This design was run with modified .lib files in place of the original ASAP7 PDK's. Gate delays, capacitances and power were changed (see the excerpt below), so these are not the results of the original ASAP7. The PDK's .lef, .gds and wire RC files are unchanged.

`src/rtl/apu_stereo_mixer_if.sv`:
```
// Sample-request / mix-result bundle between the codec frame logic and the stereo mixer.
// The master drives requests and channel controls; the slave (mixer) returns PCM samples.
interface apu_stereo_mixer_if #(
  parameter int NUM_CH  = 4,
  parameter int LEVEL_W = 4,
  parameter int VOL_W   = 3,
  parameter int OUT_W   = 16
);
  logic                        sample_req;
  logic [NUM_CH*LEVEL_W-1:0]   ch_levels;
  logic [NUM_CH-1:0]           so1_ch_enable;
  logic [NUM_CH-1:0]           so2_ch_enable;
  logic [VOL_W-1:0]            so1_output_level;
  logic [VOL_W-1:0]            so2_output_level;
  logic                        master_sound_enable;
  logic [OUT_W-1:0]            left_sample;
  logic [OUT_W-1:0]            right_sample;
  logic                        sample_valid;
  logic                        busy;
  logic                        overrun;

  modport master (
    output sample_req, ch_levels, so1_ch_enable, so2_ch_enable,
           so1_output_level, so2_output_level, master_sound_enable,
    input  left_sample, right_sample, sample_valid, busy, overrun
  );

  modport slave (
    input  sample_req, ch_levels, so1_ch_enable, so2_ch_enable,
           so1_output_level, so2_output_level, master_sound_enable,
    output left_sample, right_sample, sample_valid, busy, overrun
  );
endinterface

```
`src/rtl/apu_stereo_mixer.sv`:
```
// Time-multiplexed NUM_CH stereo mixer: snapshot on request, accumulate one channel
// per cycle, then scale by per-side volume into signed DC-centred PCM samples.
module apu_stereo_mixer #(
  parameter int NUM_CH  = 4,
  parameter int LEVEL_W = 4,
  parameter int VOL_W   = 3,
  parameter int OUT_W   = 16
) (
  input  logic               ac97_bitclk,
  input  logic               reset_n,
  apu_stereo_mixer_if.slave  bus
);
  localparam int ACC_W = LEVEL_W + 1 + $clog2(NUM_CH) + VOL_W;
  localparam int SHIFT = OUT_W - ACC_W;
  localparam int IDX_W = (NUM_CH > 1) ? $clog2(NUM_CH) : 1;
  localparam logic signed [ACC_W-1:0] LVL_OFS = ACC_W'((1 << LEVEL_W) - 1);

  typedef enum logic [1:0] {IDLE, ACCUM, SCALE} state_e;

  state_e                     state_q, state_d;
  logic [NUM_CH*LEVEL_W-1:0]  lvl_q, lvl_d;
  logic [NUM_CH-1:0]          so1_q, so1_d, so2_q, so2_d;
  logic [VOL_W-1:0]           vol1_q, vol1_d, vol2_q, vol2_d;
  logic                       en_q, en_d;
  logic [IDX_W-1:0]           idx_q, idx_d;
  logic signed [ACC_W-1:0]    acc_l_q, acc_l_d, acc_r_q, acc_r_d;
  logic signed [OUT_W-1:0]    left_q, left_d, right_q, right_d;
  logic                       valid_q, valid_d;
  logic                       overrun_q, overrun_d;

  logic [LEVEL_W-1:0]         cur_lvl;
  logic signed [ACC_W-1:0]    cur_s, gain_l, gain_r, prod_l, prod_r;

  // NOTE: every combinational output is defaulted first so no path through the case infers a latch.
  always_comb begin
    state_d   = state_q;
    lvl_d     = lvl_q;
    so1_d     = so1_q;
    so2_d     = so2_q;
    vol1_d    = vol1_q;
    vol2_d    = vol2_q;
    en_d      = en_q;
    idx_d     = idx_q;
    acc_l_d   = acc_l_q;
    acc_r_d   = acc_r_q;
    left_d    = left_q;
    right_d   = right_q;
    valid_d   = 1'b0;
    overrun_d = overrun_q | (bus.sample_req & (state_q != IDLE));

    // Map unsigned level onto odd values symmetric about zero so silence has no DC offset.
    cur_lvl = lvl_q[idx_q*LEVEL_W +: LEVEL_W];
    cur_s   = $signed(ACC_W'({cur_lvl, 1'b0})) - LVL_OFS;
    gain_l  = $signed(ACC_W'(vol1_q) + ACC_W'(1));
    gain_r  = $signed(ACC_W'(vol2_q) + ACC_W'(1));
    prod_l  = acc_l_q * gain_l;
    prod_r  = acc_r_q * gain_r;

    case (state_q)
      IDLE: begin
        if (bus.sample_req) begin
          lvl_d   = bus.ch_levels;
          so1_d   = bus.so1_ch_enable;
          so2_d   = bus.so2_ch_enable;
          vol1_d  = bus.so1_output_level;
          vol2_d  = bus.so2_output_level;
          en_d    = bus.master_sound_enable;
          acc_l_d = '0;
          acc_r_d = '0;
          idx_d   = '0;
          state_d = ACCUM;
        end
      end
      ACCUM: begin
        if (so1_q[idx_q]) acc_l_d = acc_l_q + cur_s;
        if (so2_q[idx_q]) acc_r_d = acc_r_q + cur_s;
        if (idx_q == IDX_W'(NUM_CH - 1)) begin
          state_d = SCALE;
        end else begin
          idx_d = idx_q + IDX_W'(1);
        end
      end
      SCALE: begin
        // Width sizing guarantees the product fits ACC_W; widen then justify to full scale.
        left_d  = en_q ? (OUT_W'(prod_l) <<< SHIFT) : '0;
        right_d = en_q ? (OUT_W'(prod_r) <<< SHIFT) : '0;
        valid_d = 1'b1;
        idx_d   = '0;
        state_d = IDLE;
      end
      default: state_d = IDLE;
    endcase
  end

  // NOTE: state registers use non-blocking assignments so all flops update from pre-edge values.
  always_ff @(posedge ac97_bitclk) begin
    if (!reset_n) begin
      state_q   <= IDLE;
      lvl_q     <= '0;
      so1_q     <= '0;
      so2_q     <= '0;
      vol1_q    <= '0;
      vol2_q    <= '0;
      en_q      <= 1'b0;
      idx_q     <= '0;
      acc_l_q   <= '0;
      acc_r_q   <= '0;
      left_q    <= '0;
      right_q   <= '0;
      valid_q   <= 1'b0;
      overrun_q <= 1'b0;
    end else begin
      state_q   <= state_d;
      lvl_q     <= lvl_d;
      so1_q     <= so1_d;
      so2_q     <= so2_d;
      vol1_q    <= vol1_d;
      vol2_q    <= vol2_d;
      en_q      <= en_d;
      idx_q     <= idx_d;
      acc_l_q   <= acc_l_d;
      acc_r_q   <= acc_r_d;
      left_q    <= left_d;
      right_q   <= right_d;
      valid_q   <= valid_d;
      overrun_q <= overrun_d;
    end
  end

  assign bus.left_sample  = left_q;
  assign bus.right_sample = right_q;
  assign bus.sample_valid = valid_q;
  assign bus.busy         = (state_q != IDLE);
  assign bus.overrun      = overrun_q;
endmodule
```
`src/flat_wrapper.sv`:
```
// flat-port wrapper written by rule: the top's interface ports become plain ports
module apu_stereo_mixer_flat 
#(
  parameter int NUM_CH  = 4,
  parameter int LEVEL_W = 4,
  parameter int VOL_W   = 3,
  parameter int OUT_W   = 16
)
  (ac97_bitclk, reset_n, bus_sample_req, bus_ch_levels, bus_so1_ch_enable, bus_so2_ch_enable, bus_so1_output_level, bus_so2_output_level, bus_master_sound_enable, bus_left_sample, bus_right_sample, bus_sample_valid, bus_busy, bus_overrun);
  apu_stereo_mixer_if #(.NUM_CH(NUM_CH), .LEVEL_W(LEVEL_W), .VOL_W(VOL_W), .OUT_W(OUT_W)) bus_i ();
  input  logic ac97_bitclk;
  input  logic reset_n;
  input wire logic [$bits(bus_i.sample_req)-1:0] bus_sample_req;
  input wire logic [$bits(bus_i.ch_levels)-1:0] bus_ch_levels;
  input wire logic [$bits(bus_i.so1_ch_enable)-1:0] bus_so1_ch_enable;
  input wire logic [$bits(bus_i.so2_ch_enable)-1:0] bus_so2_ch_enable;
  input wire logic [$bits(bus_i.so1_output_level)-1:0] bus_so1_output_level;
  input wire logic [$bits(bus_i.so2_output_level)-1:0] bus_so2_output_level;
  input wire logic [$bits(bus_i.master_sound_enable)-1:0] bus_master_sound_enable;
  output wire logic [$bits(bus_i.left_sample)-1:0] bus_left_sample;
  output wire logic [$bits(bus_i.right_sample)-1:0] bus_right_sample;
  output wire logic [$bits(bus_i.sample_valid)-1:0] bus_sample_valid;
  output wire logic [$bits(bus_i.busy)-1:0] bus_busy;
  output wire logic [$bits(bus_i.overrun)-1:0] bus_overrun;
  assign bus_i.sample_req = bus_sample_req;
  assign bus_i.ch_levels = bus_ch_levels;
  assign bus_i.so1_ch_enable = bus_so1_ch_enable;
  assign bus_i.so2_ch_enable = bus_so2_ch_enable;
  assign bus_i.so1_output_level = bus_so1_output_level;
  assign bus_i.so2_output_level = bus_so2_output_level;
  assign bus_i.master_sound_enable = bus_master_sound_enable;
  assign bus_left_sample = bus_i.left_sample;
  assign bus_right_sample = bus_i.right_sample;
  assign bus_sample_valid = bus_i.sample_valid;
  assign bus_busy = bus_i.busy;
  assign bus_overrun = bus_i.overrun;
  apu_stereo_mixer #(.NUM_CH(NUM_CH), .LEVEL_W(LEVEL_W), .VOL_W(VOL_W), .OUT_W(OUT_W)) u_core (.ac97_bitclk(ac97_bitclk), .reset_n(reset_n), .bus(bus_i));
endmodule
```
`config.mk`:
```
export PLATFORM = asap7
export DESIGN_NAME = apu_stereo_mixer_flat
export DESIGN_NICKNAME = d
export VERILOG_FILES = /design/src/rtl/apu_stereo_mixer_if.sv /design/src/rtl/apu_stereo_mixer.sv /design/src/flat_wrapper.sv
export SDC_FILE = /design/constraint.sdc
export NUM_CORES = 1
export LEC_CHECK = 0
export ABC_CLOCK_PERIOD_IN_PS = 800
export BUFFER_PORTS_ARGS = -buffer_cell BUFx3_ASAP7_75t_R
export CAP_MARGIN = 30
export CORE_ASPECT_RATIO = 1.4
export CORE_UTILIZATION = 60
export CORNER = TC
export DETAILED_ROUTE_END_ITERATION = 8
export PLACE_DENSITY = 0.94
export SETUP_SLACK_MARGIN = 30.0
export SLEW_MARGIN = 25
export SYNTH_ARGS = -nofsm -noshare
export SYNTH_HDL_FRONTEND = slang
export SYNTH_SLANG_ARGS = --single-unit
export TC_NLDM_LIB_FILES = /design/modified/asap7sc7p5t_AO_RVT_TT_nldm_211120.lib /design/modified/asap7sc7p5t_INVBUF_RVT_TT_nldm_220122.lib /design/modified/asap7sc7p5t_OA_RVT_TT_nldm_211120.lib /design/modified/asap7sc7p5t_SIMPLE_RVT_TT_nldm_211120.lib /design/modified/asap7sc7p5t_SEQ_RVT_TT_nldm_220123.lib
```
`constraint.sdc`:
```
# times in ps, capacitances in fF
create_clock -name ac97_bitclk -period 800 [get_ports ac97_bitclk]
set_input_delay 160 -clock ac97_bitclk [delete_from_list [all_inputs] [get_ports ac97_bitclk]]
set_output_delay 160 -clock ac97_bitclk [all_outputs]
set_load 2 [all_outputs]
```
`asap7_excerpts/config.mk`:
```
# Excerpt of asap7/config.mk
# A value set with ?= is a default, which the design's own settings replace.
export DONT_USE_CELLS          = *x1p*_ASAP7* *xp*_ASAP7*
export DONT_USE_CELLS          += SDF* ICG*
export IO_PLACER_H             ?= M4
export IO_PLACER_V             ?= M5
export MIN_ROUTING_LAYER       ?= M2
export MIN_CLK_ROUTING_LAYER   ?= M4
export MAX_ROUTING_LAYER       ?= M7
```
`asap7_excerpts/tech.lef`:
```
# Excerpt of asap7/lef/asap7_tech_1x_201209.lef
LAYER M1
  TYPE ROUTING ;
  DIRECTION VERTICAL ;
  PITCH 0.036 ;
  WIDTH 0.018 ;
END M1
LAYER M2
  TYPE ROUTING ;
  DIRECTION HORIZONTAL ;
  WIDTH 0.018 ;
  PITCH 0.045 0.036 ;
END M2
LAYER M3
  TYPE ROUTING ;
  DIRECTION VERTICAL ;
  PITCH 0.036 ;
  WIDTH 0.018 ;
END M3
LAYER M4
  TYPE ROUTING ;
  DIRECTION HORIZONTAL ;
  PITCH 0.048 ;
  WIDTH 0.024 ;
END M4
LAYER M5
  TYPE ROUTING ;
  DIRECTION VERTICAL ;
  PITCH 0.048 ;
  WIDTH 0.024 ;
END M5
LAYER M6
  TYPE ROUTING ;
  DIRECTION HORIZONTAL ;
  PITCH 0.064 ;
  WIDTH 0.032 ;
END M6
LAYER M7
  TYPE ROUTING ;
  DIRECTION VERTICAL ;
  PITCH 0.064 ;
  WIDTH 0.032 ;
  TYPE ROUTING ;
  DIRECTION VERTICAL ;
END M7
# Excerpt of asap7/lef/asap7sc7p5t_28_R_1x_220121a.lef
SITE asap7sc7p5t
  CLASS CORE ;
  SIZE 0.054 BY 0.270 ;
END asap7sc7p5t
```
`asap7_excerpts/setRC.tcl`:
```
# Excerpt of asap7/setRC.tcl
# Resistance in kohm and capacitance in fF, per um of wire. Final timing uses extracted values instead.
set_layer_rc -layer M2 -resistance 4.62311E-02 -capacitance 1.84542E-01
set_layer_rc -layer M3 -resistance 3.63251E-02 -capacitance 1.53955E-01
set_layer_rc -layer M4 -resistance 2.03083E-02 -capacitance 1.89434E-01
set_layer_rc -layer M5 -resistance 1.93005E-02 -capacitance 1.71593E-01
set_layer_rc -layer M6 -resistance 1.18619E-02 -capacitance 1.76146E-01
set_layer_rc -layer M7 -resistance 1.25311E-02 -capacitance 1.47030E-01
set_wire_rc -signal -resistance 3.23151E-02 -capacitance 1.73323E-01
set_wire_rc -clock -resistance 5.13971E-02 -capacitance 1.44549E-01
```
`asap7_excerpts/modified/cells.lib`:
```
/* Modified .lib (not the original ASAP7 values) */
/* An excerpt, not the whole library; the values are the modified ones that the flow read. It holds,
   for a selection of cell families, the type with the most total area after synthesis of run 1. It
   also covers part of the worst setup path after layout of run 1. Delay tables are given for some
   arcs of that path, cut to the rows and columns near its slews and loads. Where several tables fit
   an arc's edges, the slowest sets its delay; tables that set no delay on this path are left out.
   The other tables are samples, cut to their first index points. All files have the units and
   conditions of the first. Everything else is left out. */
/* /design/modified/asap7sc7p5t_AO_RVT_TT_nldm_211120.lib (modified) */
library (asap7sc7p5t_AO_RVT_TT_nldm_211120) {
  delay_model : table_lookup;
  capacitive_load_unit (1,ff);
  leakage_power_unit : "1pW";
  time_unit : "1ps";
  voltage_unit : "1V";
  nom_voltage : 0.7;
  lu_table_template (delay_template_7x7_x1) {
    variable_1 : input_net_transition;
    variable_2 : total_output_net_capacitance;
  }
  cell (AO21x1_ASAP7_75t_R) {
    area : 0.08748;
    leakage_power () {
      value : 112.84;
    }
    pin (Y) {
      direction : output;
      function : "(A1 * A2) + (B)";
    }
    pin (A1) {
      direction : input;
      capacitance : 0.622748;
    }
    pin (A2) {
      direction : input;
      capacitance : 0.638422;
    }
    pin (B) {
      direction : input;
      capacitance : 0.639225;
    }
  }
  cell (AO32x1_ASAP7_75t_R) {
    area : 0.11664;
    pin (Y) {
      direction : output;
      function : "(A1 * A2 * A3) + (B1 * B2)";
      timing () {
        related_pin : "B2";
        timing_sense : positive_unate;
        timing_type : combinational;
        when : "(A1 * A2 * !A3 * B1)";
        cell_rise (delay_template_7x7_x1) {
          index_1 ("10, 20");
          index_2 ("0.72, 1.44");
          values ( \
            "23.1043, 26.9386", \
            "25.2927, 29.1223" \
          );
        }
      }
    }
    pin (A1) {
      direction : input;
      capacitance : 0.562687;
    }
    pin (A2) {
      direction : input;
      capacitance : 0.466897;
    }
    pin (A3) {
      direction : input;
      capacitance : 0.521166;
    }
    pin (B1) {
      direction : input;
      capacitance : 0.496217;
    }
    pin (B2) {
      direction : input;
      capacitance : 0.449269;
    }
  }
}
/* /design/modified/asap7sc7p5t_INVBUF_RVT_TT_nldm_220122.lib (modified) */
library (asap7sc7p5t_INVBUF_RVT_TT_nldm_211120) {
  lu_table_template (delay_template_7x7_x1) {
    variable_1 : input_net_transition;
    variable_2 : total_output_net_capacitance;
  }
  cell (BUFx2_ASAP7_75t_R) {
    area : 0.0729;
    leakage_power () {
      value : 102.319;
    }
    pin (Y) {
      direction : output;
      function : "A";
    }
    pin (A) {
      direction : input;
      capacitance : 0.683877;
    }
  }
  cell (BUFx3_ASAP7_75t_R) {
    area : 0.08748;
    pin (Y) {
      direction : output;
      function : "A";
      timing () {
        related_pin : "A";
        timing_sense : positive_unate;
        timing_type : combinational;
        cell_fall (delay_template_7x7_x1) {
          index_1 ("40, 80");
          index_2 ("5.76, 11.52, 23.04");
          values ( \
            "41.3015, 49.3384, 64.4177", \
            "52.0717, 60.3835, 75.6108" \
          );
        }
      }
    }
    pin (A) {
      direction : input;
      capacitance : 0.805875;
    }
  }
  cell (INVx1_ASAP7_75t_R) {
    area : 0.04374;
    leakage_power () {
      value : 43.485;
    }
    pin (Y) {
      direction : output;
      function : "!A";
      timing () {
        related_pin : "A";
        timing_sense : negative_unate;
        timing_type : combinational;
        cell_rise (delay_template_7x7_x1) {
          index_1 ("10, 20");
          index_2 ("0.72, 1.44, 2.88, 5.76");
          values ( \
            "9.13433, 12.1967, 18.1785, 30.1749", \
            "12.1729, 16.032, 22.2228, 34.0804" \
          );
        }
      }
    }
    pin (A) {
      direction : input;
      capacitance : 0.675722;
    }
  }
}
/* /design/modified/asap7sc7p5t_OA_RVT_TT_nldm_211120.lib (modified) */
library (asap7sc7p5t_OA_RVT_TT_nldm_211120) {
  lu_table_template (delay_template_7x7_x1) {
    variable_1 : input_net_transition;
    variable_2 : total_output_net_capacitance;
  }
  power_lut_template (power_template_7x7_x1) {
    variable_1 : input_transition_time;
    variable_2 : total_output_net_capacitance;
  }
  cell (OA211x2_ASAP7_75t_R) {
    area : 0.11664;
    leakage_power () {
      value : 99.821;
    }
    pin (Y) {
      direction : output;
      function : "(A1 * B * C) + (A2 * B * C)";
      internal_power () {
        related_pin : "C";
        when : "(!A1 * A2 * B)";
        rise_power (power_template_7x7_x1) {
          index_1 ("5, 10");
          index_2 ("1.44, 2.88");
          values ( \
            "0.160557, 0.165831", \
            "0.158875, 0.164268" \
          );
        }
      }
    }
    pin (A1) {
      direction : input;
      capacitance : 0.517378;
    }
    pin (A2) {
      direction : input;
      capacitance : 0.547922;
    }
    pin (B) {
      direction : input;
      capacitance : 0.417441;
    }
    pin (C) {
      direction : input;
      capacitance : 0.428721;
    }
  }
  cell (OA222x2_ASAP7_75t_R) {
    area : 0.17496;
    pin (Y) {
      direction : output;
      function : "(A1 * B1 * C1) + (A1 * B1 * C2) + (A1 * B2 * C1) + (A1 * B2 * C2) + (A2 * B1 * C1) + (A2 * B1 * C2) + (A2 * B2 * C1) + (A2 * B2 * C2)";
      timing () {
        related_pin : "A2";
        timing_sense : positive_unate;
        timing_type : combinational;
        when : "(!A1 * !B1 * B2 * !C1 * C2)";
        cell_fall (delay_template_7x7_x1) {
          index_1 ("10, 20, 40");
          index_2 ("1.44, 2.88");
          values ( \
            "33.7412, 38.2724", \
            "36.5689, 41.0923", \
            "42.104, 46.6274" \
          );
        }
      }
    }
    pin (A1) {
      direction : input;
      capacitance : 0.624415;
    }
    pin (A2) {
      direction : input;
      capacitance : 0.578156;
    }
    pin (B1) {
      direction : input;
      capacitance : 0.577273;
    }
    pin (B2) {
      direction : input;
      capacitance : 0.528847;
    }
    pin (C1) {
      direction : input;
      capacitance : 0.581391;
    }
    pin (C2) {
      direction : input;
      capacitance : 0.546098;
    }
  }
}
/* /design/modified/asap7sc7p5t_SIMPLE_RVT_TT_nldm_211120.lib (modified) */
library (asap7sc7p5t_SIMPLE_RVT_TT_nldm_211120) {
  lu_table_template (delay_template_7x7_x1) {
    variable_1 : input_net_transition;
    variable_2 : total_output_net_capacitance;
  }
  power_lut_template (power_template_7x7_x1) {
    variable_1 : input_transition_time;
    variable_2 : total_output_net_capacitance;
  }
  cell (AND2x2_ASAP7_75t_R) {
    area : 0.08748;
    leakage_power () {
      value : 121.327;
    }
    pin (Y) {
      direction : output;
      function : "(A * B)";
      timing () {
        related_pin : "A";
        timing_sense : positive_unate;
        timing_type : combinational;
        cell_rise (delay_template_7x7_x1) {
          index_1 ("5, 10");
          index_2 ("1.44, 2.88");
          values ( \
            "14.3238, 16.9651", \
            "15.2166, 17.85" \
          );
        }
      }
    }
    pin (A) {
      direction : input;
      capacitance : 0.526825;
    }
    pin (B) {
      direction : input;
      capacitance : 0.573691;
    }
  }
  cell (FAx1_ASAP7_75t_R) {
    area : 0.20412;
    leakage_power () {
      value : 182.483;
    }
    pin (CON) {
      direction : output;
      function : "(!A * !B) + (!A * !CI) + (!B * !CI)";
      internal_power () {
        related_pin : "CI";
        when : "(!A * B)";
        rise_power (power_template_7x7_x1) {
          index_1 ("5, 10");
          index_2 ("0.72, 1.44");
          values ( \
            "0.210659, 0.211477", \
            "0.209169, 0.209889" \
          );
        }
      }
    }
    pin (SN) {
      direction : output;
      function : "(A * B * !CI) + (A * !B * CI) + (!A * B * CI) + (!A * !B * !CI)";
    }
    pin (A) {
      direction : input;
      capacitance : 1.73561;
    }
    pin (B) {
      direction : input;
      capacitance : 1.89687;
    }
    pin (CI) {
      direction : input;
      capacitance : 1.41974;
    }
  }
  cell (MAJx2_ASAP7_75t_R) {
    area : 0.13122;
    pin (Y) {
      direction : output;
      function : "(A * B) + (A * C) + (B * C)";
      timing () {
        related_pin : "C";
        timing_sense : positive_unate;
        timing_type : combinational;
        when : "(!A * B)";
        cell_fall (delay_template_7x7_x1) {
          index_1 ("10, 20, 40");
          index_2 ("1.44, 2.88");
          values ( \
            "36.7711, 41.3224", \
            "40.4558, 45.0083", \
            "47.1319, 51.6699" \
          );
        }
      }
    }
    pin (A) {
      direction : input;
      capacitance : 0.567737;
    }
    pin (B) {
      direction : input;
      capacitance : 1.07132;
    }
    pin (C) {
      direction : input;
      capacitance : 0.91106;
    }
  }
  cell (NAND2x1_ASAP7_75t_R) {
    area : 0.08748;
    leakage_power () {
      value : 54.7413;
    }
    pin (Y) {
      direction : output;
      function : "(!A) + (!B)";
      timing () {
        related_pin : "A";
        timing_sense : negative_unate;
        timing_type : combinational;
        cell_rise (delay_template_7x7_x1) {
          index_1 ("5, 10, 20");
          index_2 ("0.72, 1.44");
          values ( \
            "10.1696, 13.0745", \
            "11.8506, 14.8509", \
            "15.4357, 18.3794" \
          );
        }
      }
    }
    pin (A) {
      direction : input;
      capacitance : 1.20802;
    }
    pin (B) {
      direction : input;
      capacitance : 1.2082;
    }
  }
  cell (NOR2x1_ASAP7_75t_R) {
    area : 0.08748;
    leakage_power () {
      value : 99.296;
    }
    pin (Y) {
      direction : output;
      function : "(!A * !B)";
      timing () {
        related_pin : "A";
        timing_sense : negative_unate;
        timing_type : combinational;
        cell_rise (delay_template_7x7_x1) {
          index_1 ("5, 10, 20");
          index_2 ("0.72, 1.44");
          values ( \
            "9.4011, 12.243", \
            "10.9242, 13.7885", \
            "13.3423, 16.5296" \
          );
        }
      }
    }
    pin (A) {
      direction : input;
      capacitance : 1.20163;
    }
    pin (B) {
      direction : input;
      capacitance : 1.22062;
    }
  }
  cell (OR2x2_ASAP7_75t_R) {
    area : 0.08748;
    pin (Y) {
      direction : output;
      function : "(A) + (B)";
      timing () {
        related_pin : "B";
        timing_sense : positive_unate;
        timing_type : combinational;
        cell_fall (delay_template_7x7_x1) {
          index_1 ("20, 40, 80");
          index_2 ("1.44, 2.88, 5.76");
          values ( \
            "27.3217, 30.7461, 36.4453", \
            "33.2661, 36.7419, 42.4701", \
            "41.655, 45.286, 51.1951" \
          );
        }
      }
    }
    pin (A) {
      direction : input;
      capacitance : 0.587792;
    }
    pin (B) {
      direction : input;
      capacitance : 0.604086;
    }
  }
  cell (OR3x1_ASAP7_75t_R) {
    area : 0.08748;
    leakage_power () {
      value : 61.2476;
    }
    pin (Y) {
      direction : output;
      function : "(A) + (B) + (C)";
    }
    pin (A) {
      direction : input;
      capacitance : 0.68615;
    }
    pin (B) {
      direction : input;
      capacitance : 0.641552;
    }
    pin (C) {
      direction : input;
      capacitance : 0.641884;
    }
  }
  cell (TIELOx1_ASAP7_75t_R) {
    area : 0.04374;
    leakage_power () {
      value : 1.07613;
    }
    pin (L) {
      direction : output;
      function : "0";
    }
  }
  cell (XNOR2x2_ASAP7_75t_R) {
    area : 0.16038;
    leakage_power () {
      value : 189.23;
    }
    pin (Y) {
      direction : output;
      function : "(A * B) + (!A * !B)";
      timing () {
        related_pin : "B";
        timing_sense : negative_unate;
        timing_type : combinational;
        when : "!A";
        cell_rise (delay_template_7x7_x1) {
          index_1 ("5, 10, 20, 40");
          index_2 ("1.44, 2.88, 5.76");
          values ( \
            "34.1231, 38.1191, 45.3872", \
            "35.9823, 39.9515, 47.2211", \
            "39.5939, 43.5932, 50.8644", \
            "45.5795, 49.5752, 56.8434" \
          );
        }
      }
    }
    pin (A) {
      direction : input;
      capacitance : 1.38117;
    }
    pin (B) {
      direction : input;
      capacitance : 1.33529;
    }
  }
}
/* /design/modified/asap7sc7p5t_SEQ_RVT_TT_nldm_220123.lib (modified) */
library (asap7sc7p5t_SEQ_RVT_TT_nldm_220123) {
  lu_table_template (delay_template_7x7) {
    variable_1 : input_net_transition;
    variable_2 : total_output_net_capacitance;
  }
  power_lut_template (passive_power_template_7x1) {
    variable_1 : input_transition_time;
  }
  cell (DFFHQNx1_ASAP7_75t_R) {
    area : 0.2916;
    leakage_power () {
      value : 160.816;
    }
    pin (QN) {
      direction : output;
      function : "IQN";
      timing () {
        related_pin : "CLK";
        timing_sense : non_unate;
        timing_type : rising_edge;
        cell_fall (delay_template_7x7) {
          index_1 ("20, 40, 80");
          index_2 ("1.44, 2.88, 5.76");
          values ( \
            "61.2033, 70.3497, 84.0225", \
            "67.3958, 76.5403, 90.2154", \
            "75.9059, 85.0555, 98.739" \
          );
        }
      }
    }
    pin (CLK) {
      direction : input;
      capacitance : 0.460494;
      internal_power () {
        when : "(!D * !QN)";
        fall_power (passive_power_template_7x1) {
          index_1 ("5, 10");
          values ( \
            "0.545145, 0.541885" \
          );
        }
      }
    }
    pin (D) {
      direction : input;
      capacitance : 0.542057;
    }
    ff (IQN,IQNN) {
      clocked_on : "CLK";
      next_state : "!D";
    }
  }
}
```
The following results are with the modified .lib, not the original.
# [Use of the excerpt's cells after synthesis of run 1]
[synth_cells_by_type] cell_type="DFFHQNx1" n=77 area_um2=22.453
[synth_cells_by_type] cell_type="OA211x2" n=46 area_um2=5.365
[synth_cells_by_type] cell_type="FAx1" n=24 area_um2=4.899
[synth_cells_by_type] cell_type="BUFx2" n=64 area_um2=4.666
[synth_cells_by_type] cell_type="XNOR2x2" n=29 area_um2=4.651
[synth_cells_by_type] cell_type="AND2x2" n=51 area_um2=4.461
[synth_cells_by_type] cell_type="MAJx2" n=32 area_um2=4.199
[synth_cells_by_type] cell_type="INVx1" n=87 area_um2=3.805
[synth_cells_by_type] cell_type="AO21x1" n=43 area_um2=3.762
[synth_cells_by_type] cell_type="NAND2x1" n=43 area_um2=3.762
[synth_cells_by_type] cell_type="OR3x1" n=39 area_um2=3.412
[synth_cells_by_type] cell_type="NOR2x1" n=26 area_um2=2.274
[synth_cells_by_type] cell_type="AO32x1" n=12 area_um2=1.400
[synth_cells_by_type] cell_type="OR2x2" n=13 area_um2=1.137
[synth_cells_by_type] cell_type="OA222x2" n=5 area_um2=0.875
[synth_cells_by_type] cell_type="BUFx3" n=1 area_um2=0.087
[synth_cells_by_type] cell_type="TIELOx1" n=1 area_um2=0.044
[synth_cells_by_type] cell_type="types not in the excerpt (23)" n=132 area_um2=15.353
[synth_cells_by_type] cell_type="all cells" n=725 area_um2=86.605

# [Worst setup path after layout of run 1, arc by arc]
# With extracted wires. A load is pins plus wire; the timer also models wire resistance, so a delay can differ from the table's value at that load.
[layout_path_start] path_type="register -> register" launch_clock_arrival_ps=81.5
[layout_path_arcs] cell_type="DFFHQNx1" arc="CLK to QN" edge_in_out="rise to fall" input_wire_delay_ps=0.0 in_slew_ps=28.0 output_load_fF=5.31 cell_delay_ps=84.2
[layout_path_arcs] cell_type="BUFx3" arc="A to Y" edge_in_out="fall to fall" input_wire_delay_ps=0.2 in_slew_ps=57.5 output_load_fF=6.63 cell_delay_ps=46.8
[layout_path_arcs] cell_type="OR2x2" arc="B to Y" edge_in_out="fall to fall" input_wire_delay_ps=1.1 in_slew_ps=26.2 output_load_fF=4.74 cell_delay_ps=36.1
[layout_path_arcs] cell_type="OR2x2" arc="B to Y" edge_in_out="fall to fall" input_wire_delay_ps=0.4 in_slew_ps=23.7 output_load_fF=5.52 cell_delay_ps=36.7
[layout_path_arcs] cell_type="OA222x2" arc="A2 to Y" edge_in_out="fall to fall" input_wire_delay_ps=0.8 in_slew_ps=26.5 output_load_fF=0.70 cell_delay_ps=36.0
[layout_path_arcs] cell_type="INVx1" arc="A to Y" edge_in_out="fall to rise" input_wire_delay_ps=0.0 in_slew_ps=14.1 output_load_fF=2.30 cell_delay_ps=17.3
[layout_path_arcs] cell_type="FAx1" arc="B to SN" edge_in_out="rise to fall" input_wire_delay_ps=0.3 in_slew_ps=25.4 output_load_fF=2.07 cell_delay_ps=87.4
[layout_path_arcs] cell_type="FAx1" arc="B to CON" edge_in_out="fall to rise" input_wire_delay_ps=0.2 in_slew_ps=83.3 output_load_fF=2.41 cell_delay_ps=75.0
[layout_path_arcs] cell_type="FAx1" arc="CI to CON" edge_in_out="rise to fall" input_wire_delay_ps=0.2 in_slew_ps=92.3 output_load_fF=2.33 cell_delay_ps=61.2
[layout_path_arcs] cell_type="MAJx2" arc="A to Y" edge_in_out="fall to fall" input_wire_delay_ps=0.2 in_slew_ps=73.5 output_load_fF=1.19 cell_delay_ps=56.2
[layout_path_arcs] cell_type="MAJx2" arc="C to Y" edge_in_out="fall to fall" input_wire_delay_ps=0.2 in_slew_ps=18.3 output_load_fF=2.37 cell_delay_ps=42.7
[layout_path_arcs] cell_type="MAJx2" arc="C to Y" edge_in_out="fall to fall" input_wire_delay_ps=0.1 in_slew_ps=23.9 output_load_fF=1.03 cell_delay_ps=40.4
[layout_path_arcs] cell_type="MAJx2" arc="C to Y" edge_in_out="fall to fall" input_wire_delay_ps=0.1 in_slew_ps=18.3 output_load_fF=1.24 cell_delay_ps=39.2
[layout_path_arcs] cell_type="XNOR2x2" arc="B to Y" edge_in_out="fall to rise" input_wire_delay_ps=0.1 in_slew_ps=17.9 output_load_fF=0.57 cell_delay_ps=36.4
[layout_path_arcs] cell_type="AO32x1" arc="B2 to Y" edge_in_out="rise to rise" input_wire_delay_ps=0.0 in_slew_ps=10.6 output_load_fF=0.58 cell_delay_ps=22.5
[layout_capture] t_arrival_ps=803.5 required_ps=867.3 slack_ps=63.9

The following results are with the modified .lib, not the original.
==> results.sh, run 1 <==
export IMPL_powerDensity_nw_per_um2=3050
export IMPL_worst_setup_path_start_kind="flop"
export IMPL_antenna_left=0
export IMPL_crit_path_max_fanout=8
export IMPL_fp_coreArea_um2=142
export IMPL_hold_class="reg2reg"
export IMPL_synth_seq_area_share_pct=25.9
export IMPL_portBuffers=56
export IMPL_grt_max_degree=84
export IMPL_avgRoutedWirePerCell_um=1.87
export IMPL_tns_ps=0
export IMPL_grt_pass1_wl_um=2700
export IMPL_avgViaCountPerCell=7.32
export IMPL_cts_resized_gates=0
export IMPL_p_leak_uw=0.0697
export IMPL_clock_sinks=77
export IMPL_drt_iter0_markers=129
export IMPL_crit_type="reg2reg"
export IMPL_r2r_end="u_core.bus.right_sample[15]"
export IMPL_synthArstFlopShare_pct=0
export IMPL_final_util_pct=65.4
export IMPL_crit_chain="BUFx3 > OR2x2 > OR2x2 > OA222x2 > INVx1 > FAx1 > FAx1 > FAx1 > MAJx2 > MAJx2 > MAJx2 > MAJx2 > XNOR2x2 > AO32x1"
export IMPL_fin_area_um2=92.7
export IMPL_overflow=0
export IMPL_setup_violations_final=0
export IMPL_finalNonFillerCells=860
export IMPL_finalHoldViolCount=0
export IMPL_max_clock_freq_ghz=1.36
export IMPL_skew_ps=6.17
export IMPL_synth_avg_cell_area_um2=0.119
export IMPL_pwr_share_seq_pct=43.5
export IMPL_cp_slowest_stage_delay_ps=87
export IMPL_internal_power_uw=193
export IMPL_fillers=711
export IMPL_synth_ff_type="DFFHQNx1"
export IMPL_status="finished clean"
export IMPL_dpl_worst_slack_ps=47.2
export IMPL_rsz0062_at_grt="false"
export IMPL_fin_ws_ps=63.9
export IMPL_ir_drop_mv=1.07
export IMPL_wl_um=1610
export IMPL_rr_worst_depth=14
export IMPL_layout_nets=809
export IMPL_initial_core_util_pct=61.1
export IMPL_synth_cells=725
export IMPL_hold_path_end="u_core.bus.right_sample[10]"
export IMPL_place_gp_congestion=0.588
export IMPL_r2r_start="u_core.vol2_q[1]"
export IMPL_cts_tree="built"
export IMPL_placed_area_um2=91.1
export IMPL_crit_slowest_cell="FAx1"
export IMPL_insertion_delay_ps=83
export IMPL_final_cell_mix="88 x INVx1, 76 x DFFHQNx1, 72 x BUFx3"
export IMPL_hold_start="u_core.bus.right_sample[10]"
export IMPL_netSwitchingPower_uw=89.5
export IMPL_synth_area_top_cells="DFFHQNx1 26%, OA211x2 6.2%, FAx1 5.7%, BUFx2 5.4%, XNOR2x2 5.4%"
export IMPL_antenna_cells=0
export IMPL_timing_final_max_slew_violations=0
export IMPL_final_common_cell="INVx1"
export IMPL_areaGrowthSynthToFinish_pct=7.02
export IMPL_maxCapViolCount=0
export IMPL_ctsLongestPathBuffers=2
export IMPL_end_kind="flop"
export IMPL_crit_required_ps=867
export IMPL_clk_pin_slew_ps=28
export IMPL_ys_warn_count=1
export IMPL_cts_hold_buf=0
export IMPL_cts_buffers=9
export IMPL_slew_headroom_pct=28.4
export IMPL_vias=6296
export IMPL_place_inst=844
export IMPL_synth_top_cell_by_area="DFFHQNx1"
export IMPL_yosys_register_bits=77
export IMPL_synth_top_area_share_pct=25.9
export IMPL_p_comb_share_pct=28.2
export IMPL_dp_hpwl_um=1240
export IMPL_die_h_um=16.2
export IMPL_rows=52
export IMPL_yosysUniqueCellTypes=40
export IMPL_crit_top_cell="MAJx2"
export IMPL_root_buffer="BUFx4"
export IMPL_syn_cell_area_um2=86.6
export IMPL_tightestPinTransition_ps=229
export IMPL_critPathArrivalTime_ps=803
export IMPL_post_cts_setup_buffer_count=0
export IMPL_drive_above_1_share_pct=41.9
export IMPL_swShare_pct=31.7
export IMPL_pin_count=69
export IMPL_grt_use_total_pct=10.2
export IMPL_first_pass_iters=4
export IMPL_die_x_um=12.2
export IMPL_timing_final_crit_share_pct=92.0
export IMPL_p_clk_share_pct=28.2
export IMPL_min_period_ps=736
export IMPL_grt_pass1_vias=5953
export IMPL_drc=0
export IMPL_die_area_um2=197
export IMPL_r2r_setup_slack_ps=64
export IMPL_htreeDepth=3
export IMPL_worstHoldPathCells=2
## kinds of logic (layout without fill, tap and decap cells)
kind of cell | Yosys count | after routing | synth area share (%)
XOR/XNOR | 40 | 40 | 7.42
AND/OR/NAND/NOR | 215 | 215 | 22.1
flip-flops | 77 | 77 | 25.9
AO/OA/AOI/OAI | 179 | 179 | 23.4
buffers and inverters | 157 | 177 | 10.6
other | 1 | 12 | 0.0505
adder cells (fa/ha/maj) | 56 | 56 | 10.5
## power by group through the flow
| stage | clock network [uW] | logic [uW] | registers [uW] |
|---|---|---|---|
| 2_1_floorplan | 0 | 74.7 | 124 |
| 3_3_place_gp | 0 | 77.4 | 127 |
| 3_5_place_dp | 0 | 79.1 | 128 |
| 4_1_cts | 79.7 | 79.3 | 123 |
| 5_1_grt | 83.5 | 83.0 | 123 |
| 6_report | 79.8 | 79.8 | 123 |
## per-stage QoR
step           power, uW  hold WS, ps
2_1_floorplan        199         68.4
3_3_place_gp         205         69.8
3_5_place_dp         207         70.8
4_1_cts              282         70.0
5_1_grt              290         71.9
6_report             283         69.3
## worst max path at each step
| stage | from | to | slack, ps | cells past startpoint |
|---|---|---|---|---|
| 4_1_cts | u_core.vol1_q[0] | u_core.bus.left_sample[15] | 45 | 13 |
| 3_5_place_dp | u_core.vol1_q[0] | u_core.bus.left_sample[15] | 47 | 13 |
| 2_1_floorplan | u_core.vol1_q[1] | u_core.bus.left_sample[15] | 54 | 14 |
| 6_report | u_core.vol2_q[1] | u_core.bus.right_sample[15] | 64 | 14 |
| 5_1_grt | u_core.vol2_q[1] | u_core.bus.right_sample[15] | 43 | 14 |
| 3_3_place_gp | u_core.vol1_q[0] | u_core.bus.left_sample[15] | 65 | 13 |
## routing by layer
layer | share of wire, % | routed length (um) | up-vias | GRT usage, %
M1 | - | - | 2439 | -
M2 | 33 | 528 | 3405 | 20.7
M3 | 54 | 876 | 411 | 22.7
M4 | 10 | 169 | 41 | 3.53
M5 | 2.2 | 36 | 0 | 2.17
M6 | 0 | 0 | 0 | 0
M7 | 0 | 0 | - | 0
## cells in the mapped netlist, types with 18 or more instances
cell type,count
INVx1,87
DFFHQNx1,77
BUFx2,64
AND2x2,51
OA211x2,46
AO21x1,43
NAND2x1,43
OR3x1,39
MAJx2,32
XNOR2x2,29
AND3x1,28
OA21x2,27
NOR2x1,26
FAx1,24
OAI21x1,18
## registers in the layout, summed over array words and instances (netlist names)
name / cells
u_core.acc_l_q: 10
u_core.acc_r_q: 10
u_core.bus.left_sample: 10
u_core.bus.overrun: 1
u_core.bus.right_sample: 10
u_core.bus.sample_valid: 1
u_core.en_q: 1
u_core.idx_q: 2
u_core.lvl_q: 16
u_core.so1_q: 4
u_core.so2_q: 4
u_core.state_q: 2
u_core.vol1_q: 3
u_core.vol2_q: 3
## area by class of cell
cell class                      count  area [um2]  share of cell area [%]
Multi-Input combinational cell    490        54.9                    59.2
Tap cell                          104        3.03                    3.27
Inverter                           89        3.92                    4.23
Tie cell                           12       0.525                   0.566
Timing Repair Buffer               72        6.30                    6.80
Clock buffer                       12        1.27                    1.37
Sequential cell                    77        22.5                    24.2
Clock inverter                      4       0.262                   0.283
## critical path, delay by kind of cell (launching register included)
family	cells	cell delay (ps)
AO/OA/AOI/OAI	2	59
XOR/XNOR	1	36
adder cells (fa/ha/maj)	7	402
buffers and inverters	2	64
flip-flops	1	84
AND/OR/NAND/NOR	2	73
Note: power is estimated with default switching activity, not from simulation.
==> run 2, diff against run 1 <==
==> constraint.sdc (replaced) <==
# times in ps, capacitances in fF
create_clock -name ac97_bitclk -period 800 [get_ports ac97_bitclk]
set_input_delay 40 -clock ac97_bitclk [delete_from_list [all_inputs] [get_ports ac97_bitclk]]
set_output_delay 40 -clock ac97_bitclk [all_outputs]
set_load 2 [all_outputs]
The following results are with the modified .lib, not the original.
==> run 2 against run 1 <==
  * Fmax about the same
  * Non-clock buffer count rose by 23
  * Hold slack worse by 59 ps
  * Final cell count up 2.7%
  * Largest power group unchanged
  * Combinational power increased by 3.4%
  * Utilization grew 1.2 points
  * Via count rose by 1.8%
  * Power up 0.94%
  * Sequential power barely moved
  * Clock power about the same
==> results.sh, run 2 (synthesis gave the netlist of run 1 again) <==
export IMPL_pin_count=69
export IMPL_dp_hpwl_um=1240
export IMPL_crit_slowest_cell="FAx1"
export IMPL_top_register="u_core.lvl_q"
export IMPL_setup_violations_final=0
export IMPL_final_cell_mix="88 x INVx1, 76 x DFFHQNx1, 72 x BUFx3"
export IMPL_crit_top_cell="MAJx2"
export IMPL_drive_above_1_share_pct=43.6
export IMPL_p_clk_share_pct=28.0
export IMPL_grt_max_degree=84
export IMPL_grt_use_total_pct=10.4
export IMPL_initial_core_util_pct=61.1
export IMPL_min_period_ps=735
export IMPL_areaGrowthSynthToFinish_pct=8.96
export IMPL_crit_family="adder cells"
export IMPL_insertion_delay_ps=83
export IMPL_cp_buffers_inverters=2
export IMPL_largest_register_ffs=16
export IMPL_rsz0062_at_grt="false"
export IMPL_overflow=0
export IMPL_wl_um=1650
export IMPL_rows=52
export IMPL_die_h_um=16.2
export IMPL_powerDensity_nw_per_um2=3020
export IMPL_grt_util_m2_pct=21.0
export IMPL_pwr_share_seq_pct=43.1
export IMPL_finalHoldViolCount=0
export IMPL_avgRoutedWirePerCell_um=1.86
export IMPL_die_area_um2=197
export IMPL_portBuffers=56
export IMPL_skew_ps=6.24
export IMPL_finalNonFillerCells=883
export IMPL_p_comb_share_pct=28.9
export IMPL_place_gp_congestion=0.588
export IMPL_timing_final_crit_share_pct=91.9
export IMPL_tns_ps=0
export IMPL_ir_drop_mv=1.08
export IMPL_worst_setup_path_start_kind="flop"
export IMPL_fin_ws_ps=64.6
export IMPL_antenna_cells=0
export IMPL_internal_power_uw=195
export IMPL_critPathArrivalTime_ps=802
export IMPL_crit_path_max_fanout=8
export IMPL_dpl_worst_slack_ps=47.2
export IMPL_crit_required_ps=867
export IMPL_swShare_pct=31.7
export IMPL_clock_sinks=77
export IMPL_place_inst=844
export IMPL_cts_buffers=9
export IMPL_clk_pin_slew_ps=31
export IMPL_timing_final_max_slew_violations=0
export IMPL_avgViaCountPerCell=7.26
export IMPL_drt_iter0_markers=121
export IMPL_grt_pass1_wl_um=2750
export IMPL_crit_type="reg2reg"
export IMPL_htreeDepth=3
export IMPL_first_pass_iters=4
export IMPL_status="finished clean"
export IMPL_cp_slowest_stage_delay_ps=87
export IMPL_end_kind="flop"
export IMPL_crit_chain="BUFx3 > OR2x2 > OR2x2 > OA222x2 > INVx1 > FAx1 > FAx1 > FAx1 > MAJx2 > MAJx2 > MAJx2 > MAJx2 > XNOR2x2 > AO32x1"
export IMPL_ctsLongestPathBuffers=2
export IMPL_netSwitchingPower_uw=90.3
export IMPL_slew_headroom_pct=28.0
export IMPL_max_clock_freq_ghz=1.36
export IMPL_p_leak_uw=0.0709
export IMPL_placed_area_um2=91.1
export IMPL_cts_tree="built"
export IMPL_final_util_pct=66.6
export IMPL_die_x_um=12.2
export IMPL_fin_area_um2=94.4
export IMPL_grt_pass1_vias=6074
export IMPL_final_common_cell="INVx1"
export IMPL_antenna_left=0
export IMPL_hold_class="in2reg"
export IMPL_root_buffer="BUFx4"
export IMPL_maxCapViolCount=0
export IMPL_tightestPinTransition_ps=230
export IMPL_grt_busiest_layer="M3"
export IMPL_m4_usage_pct=3.53
export IMPL_fp_coreArea_um2=142
export IMPL_vias=6408
export IMPL_drc=0
export IMPL_m3_usage_pct=23.3
export IMPL_layout_nets=832
-- run 2: cell types whose count changed in the layout (fill, tap and decap cells not counted), sizes merged --
cell,before,now
BUF,84,107
-- run 2: repair_timing --
item                                    in CTS  in global routing
endpoints found under the setup margin       0                  1
endpoints found under the hold margin       23                  0
resized for setup                            0                  1
setup buffers                                0                  0
hold buffers                                23                  0
-- run 2: worst paths after layout --
path	start	end	slack (ps)	cells past startpoint
min reg2reg	u_core.bus.right_sample[10]	u_core.bus.right_sample[10]	69	2
min	bus_so1_ch_enable[2]	u_core.so1_q[2]	10	3
max reg2reg	u_core.vol2_q[1]	u_core.bus.right_sample[15]	65	14
max	u_core.vol2_q[1]	u_core.bus.right_sample[15]	65	14
-- run 2: power by group through the flow --
| stage | logic, uW | registers (uW) | clock network (uW) |
|---|---|---|---|
| after floorplan | 74.7 | 124 | 0 |
| after global placement | 77.4 | 127 | 0 |
| after detailed placement | 79.1 | 128 | 0 |
| after CTS | 81.8 | 123 | 79.7 |
| after global routing | 85.6 | 123 | 83.6 |
| final | 82.5 | 123 | 79.8 |
-- run 2: worst min-delay path: stages --
cell and delay, ps:
BUFx2 18, BUFx3 20, OA211x2 34
-- run 2: layout make-up --
class | count | area (um2)
tie | 12 | 0.525
tap | 104 | 3.03
clock buffer | 12 | 1.27
timing repair buffer | 95 | 7.98
multi-input combinational | 490 | 54.9
sequential | 77 | 22.5
clock inverter | 4 | 0.262
inverter | 89 | 3.92
fill | 682 | 47.4
-- run 2: per-layer routing --
metal	up-vias	part of all wire (%)	routed length, um
M1	2485	-	-
M2	3444	32	534
M3	429	55	898
M4	50	10	172
M5	0	2.4	39
M6	0	0	0
M7	-	0	0
-- run 2: stage by stage --
step | power, uW | hold WS (ps)
final | 285 | 9.84
after floorplan | 199 | 58.3
after global routing | 293 | 5.73
after CTS | 284 | 10.0
after detailed placement | 207 | 70.8
after global placement | 205 | 69.8
==> run 3, diff against run 2 <==
Settings changed: ABC_CLOCK_PERIOD_IN_PS 800 to 710, BUFFER_PORTS_ARGS -buffer_cell BUFx3_ASAP7_75t_R to -buffer_cell BUFx2_ASAP7_75t_R, CORE_UTILIZATION 60 to 39, PLACE_DENSITY 0.94 to 0.7.
Clock period 800 ps to 710 ps, I/O delays scaled along.
The following results are with the modified .lib, not the original.
==> run 3 against run 2 <==
  * Register-to-register slack worse by 27 ps
  * Setup slack lost 27 ps
  * Die area up 45%
  * Non-clock buffer count increased by 20
  * Power is 12% higher
  * Critical path depth fell by 1
  * Largest cell class unchanged
==> results.sh, run 3 (synthesis gave the netlist of run 1 again) <==
export IMPL_grt_pass1_vias=5880
export IMPL_ir_drop_mv=0.940
export IMPL_final_cell_mix="86 x INVx1, 79 x BUFx2, 72 x DFFHQNx1"
export IMPL_drc=0
export IMPL_crit_required_ps=778
export IMPL_m4_length_um=129
export IMPL_crit_top_cell="MAJx2"
export IMPL_antenna_left=0
export IMPL_top_register="u_core.lvl_q"
export IMPL_clock_sinks=77
export IMPL_dp_hpwl_um=1250
export IMPL_routed_top_layer="M5"
export IMPL_timing_final_crit_share_pct=94.6
export IMPL_cp_slowest_stage_delay_ps=86
export IMPL_rsz0062_at_grt="true"
export IMPL_drt_m2_wl_um=644
export IMPL_end_kind="flop"
export IMPL_root_buffer="BUFx4"
export IMPL_die_x_um=14.6
export IMPL_tns_ps=0
export IMPL_grt_use_total_pct=7.23
export IMPL_areaGrowthSynthToFinish_pct=11.3
export IMPL_ctsLongestPathBuffers=2
export IMPL_critPathArrivalTime_ps=740
export IMPL_maxCapViolCount=0
export IMPL_r2r_setup_slack_ps=38
export IMPL_worst_setup_path_start_kind="flop"
export IMPL_skew_ps=5.84
export IMPL_avgRoutedWirePerCell_um=1.78
export IMPL_vias=6175
export IMPL_tightestPinTransition_ps=154
export IMPL_insertion_delay_ps=84
export IMPL_crit_chain="XNOR2x2 > OR3x1 > OA211x2 > INVx2 > FAx1 > FAx1 > FAx1 > MAJx2 > MAJx2 > MAJx2 > MAJx2 > XNOR2x2 > AO32x1"
export IMPL_rr_worst_depth=13
export IMPL_largest_register_ffs=16
export IMPL_place_gp_congestion=0.542
export IMPL_setup_violations_final=0
export IMPL_hold_slack_ps=5.65
export IMPL_pin_count=69
export IMPL_drt_iter0_markers=138
export IMPL_rows=65
export IMPL_p_leak_uw=0.0721
export IMPL_drive_above_1_share_pct=45.8
export IMPL_final_common_cell="INVx1"
export IMPL_r2r_end="u_core.bus.left_sample[15]"
export IMPL_critPathLaunch="u_core.vol1_q[1]"
export IMPL_crit_slowest_cell="DFFHQNx2"
export IMPL_antenna_cells=0
export IMPL_slew_headroom_pct=52.0
export IMPL_hold_start="bus_ch_levels[12]"
export IMPL_grt_max_degree=53
export IMPL_avgViaCountPerCell=6.65
export IMPL_first_pass_iters=3
export IMPL_crit_path_max_fanout=5
export IMPL_fp_coreArea_um2=220
export IMPL_clk_pin_slew_ps=31
export IMPL_worstHoldPathCells=3
export IMPL_die_h_um=19.6
export IMPL_overflow=0
export IMPL_hold_path_end="u_core.lvl_q[12]"
export IMPL_r2r_start="u_core.vol1_q[1]"
export IMPL_layout_nets=852
export IMPL_cts_tree="built"
export IMPL_grt_pass1_wl_um=2750
export IMPL_hold_class="in2reg"
export IMPL_portBuffers=56
export IMPL_htreeDepth=3
export IMPL_wl_um=1660
export IMPL_initial_core_util_pct=39.4
export IMPL_timing_final_max_slew_violations=0
export IMPL_die_area_um2=287
export IMPL_finalHoldViolCount=0
export IMPL_status="finished clean"
export IMPL_max_clock_freq_ghz=1.49
export IMPL_min_period_ps=672
export IMPL_crit_type="reg2reg"
export IMPL_wl_m3_um=846
export IMPL_cts_buffers=9
export IMPL_powerDensity_nw_per_um2=3330
[run 3: repair_timing]
item                                   4_1_cts  5_1_grt
pin swaps                                    7        3
gates resized for setup                      3        1
setup buffers                                6        2
endpoints found under the hold margin       23        0
hold buffers                                23        0
setup endpoints to repair                    2        2
[run 3: worst max-delay path by stage]
stage | end | slack, ps
final | u_core.bus.left_sample[15] | 38
after global routing | u_core.bus.right_sample[15] | 21
after CTS | u_core.bus.right_sample[15] | 29
after detailed placement | u_core.bus.right_sample[15] | 18
after global placement | u_core.bus.right_sample[15] | 31
after floorplan | u_core.bus.left_sample[15] | 29
[run 3: power by group]
group          internal, uW  switching [uW]
registers               129            8.76
logic                  48.7            47.3
clock network          40.5            46.4
[run 3: layout make-up]
class	count	area, um2
Fill cell	1140	123
Multi-Input combinational cell	490	54.9
Sequential cell	77	22.5
Timing Repair Buffer	115	9.26
Inverter	89	3.95
Tap cell	130	3.79
Clock buffer	11	1.15
Tie cell	12	0.525
Clock inverter	5	0.321
[run 3: critical path: cells and delay by family (launching register included)]
family	cells	cell delay (ps)
fa+ha+maj	7	371
xor+xnor	2	94
flops	1	86
compound gates	2	64
simple gates	1	30
buf+inv	1	12
[run 3: through the flow]
step	setup WS, ps	util, %	area [um2]	std cells	total power (uW)
detailed placement	18.4	41.9	92.1	880	234
CTS	29.4	43.6	95.8	925	321
floorplan	29.3	-	87.3	736	225
global placement	30.8	41.9	92.1	880	233
global route	20.7	43.9	96.4	929	331
finish	38.0	43.9	96.4	929	321
[run 3: per-layer routing]
layer	GRT usage [%]	vias up
M7	0	-
M6	0	0
M5	1.87	0
M4	2.20	26
M3	14.8	241
M2	16.2	3383
M1	-	2525
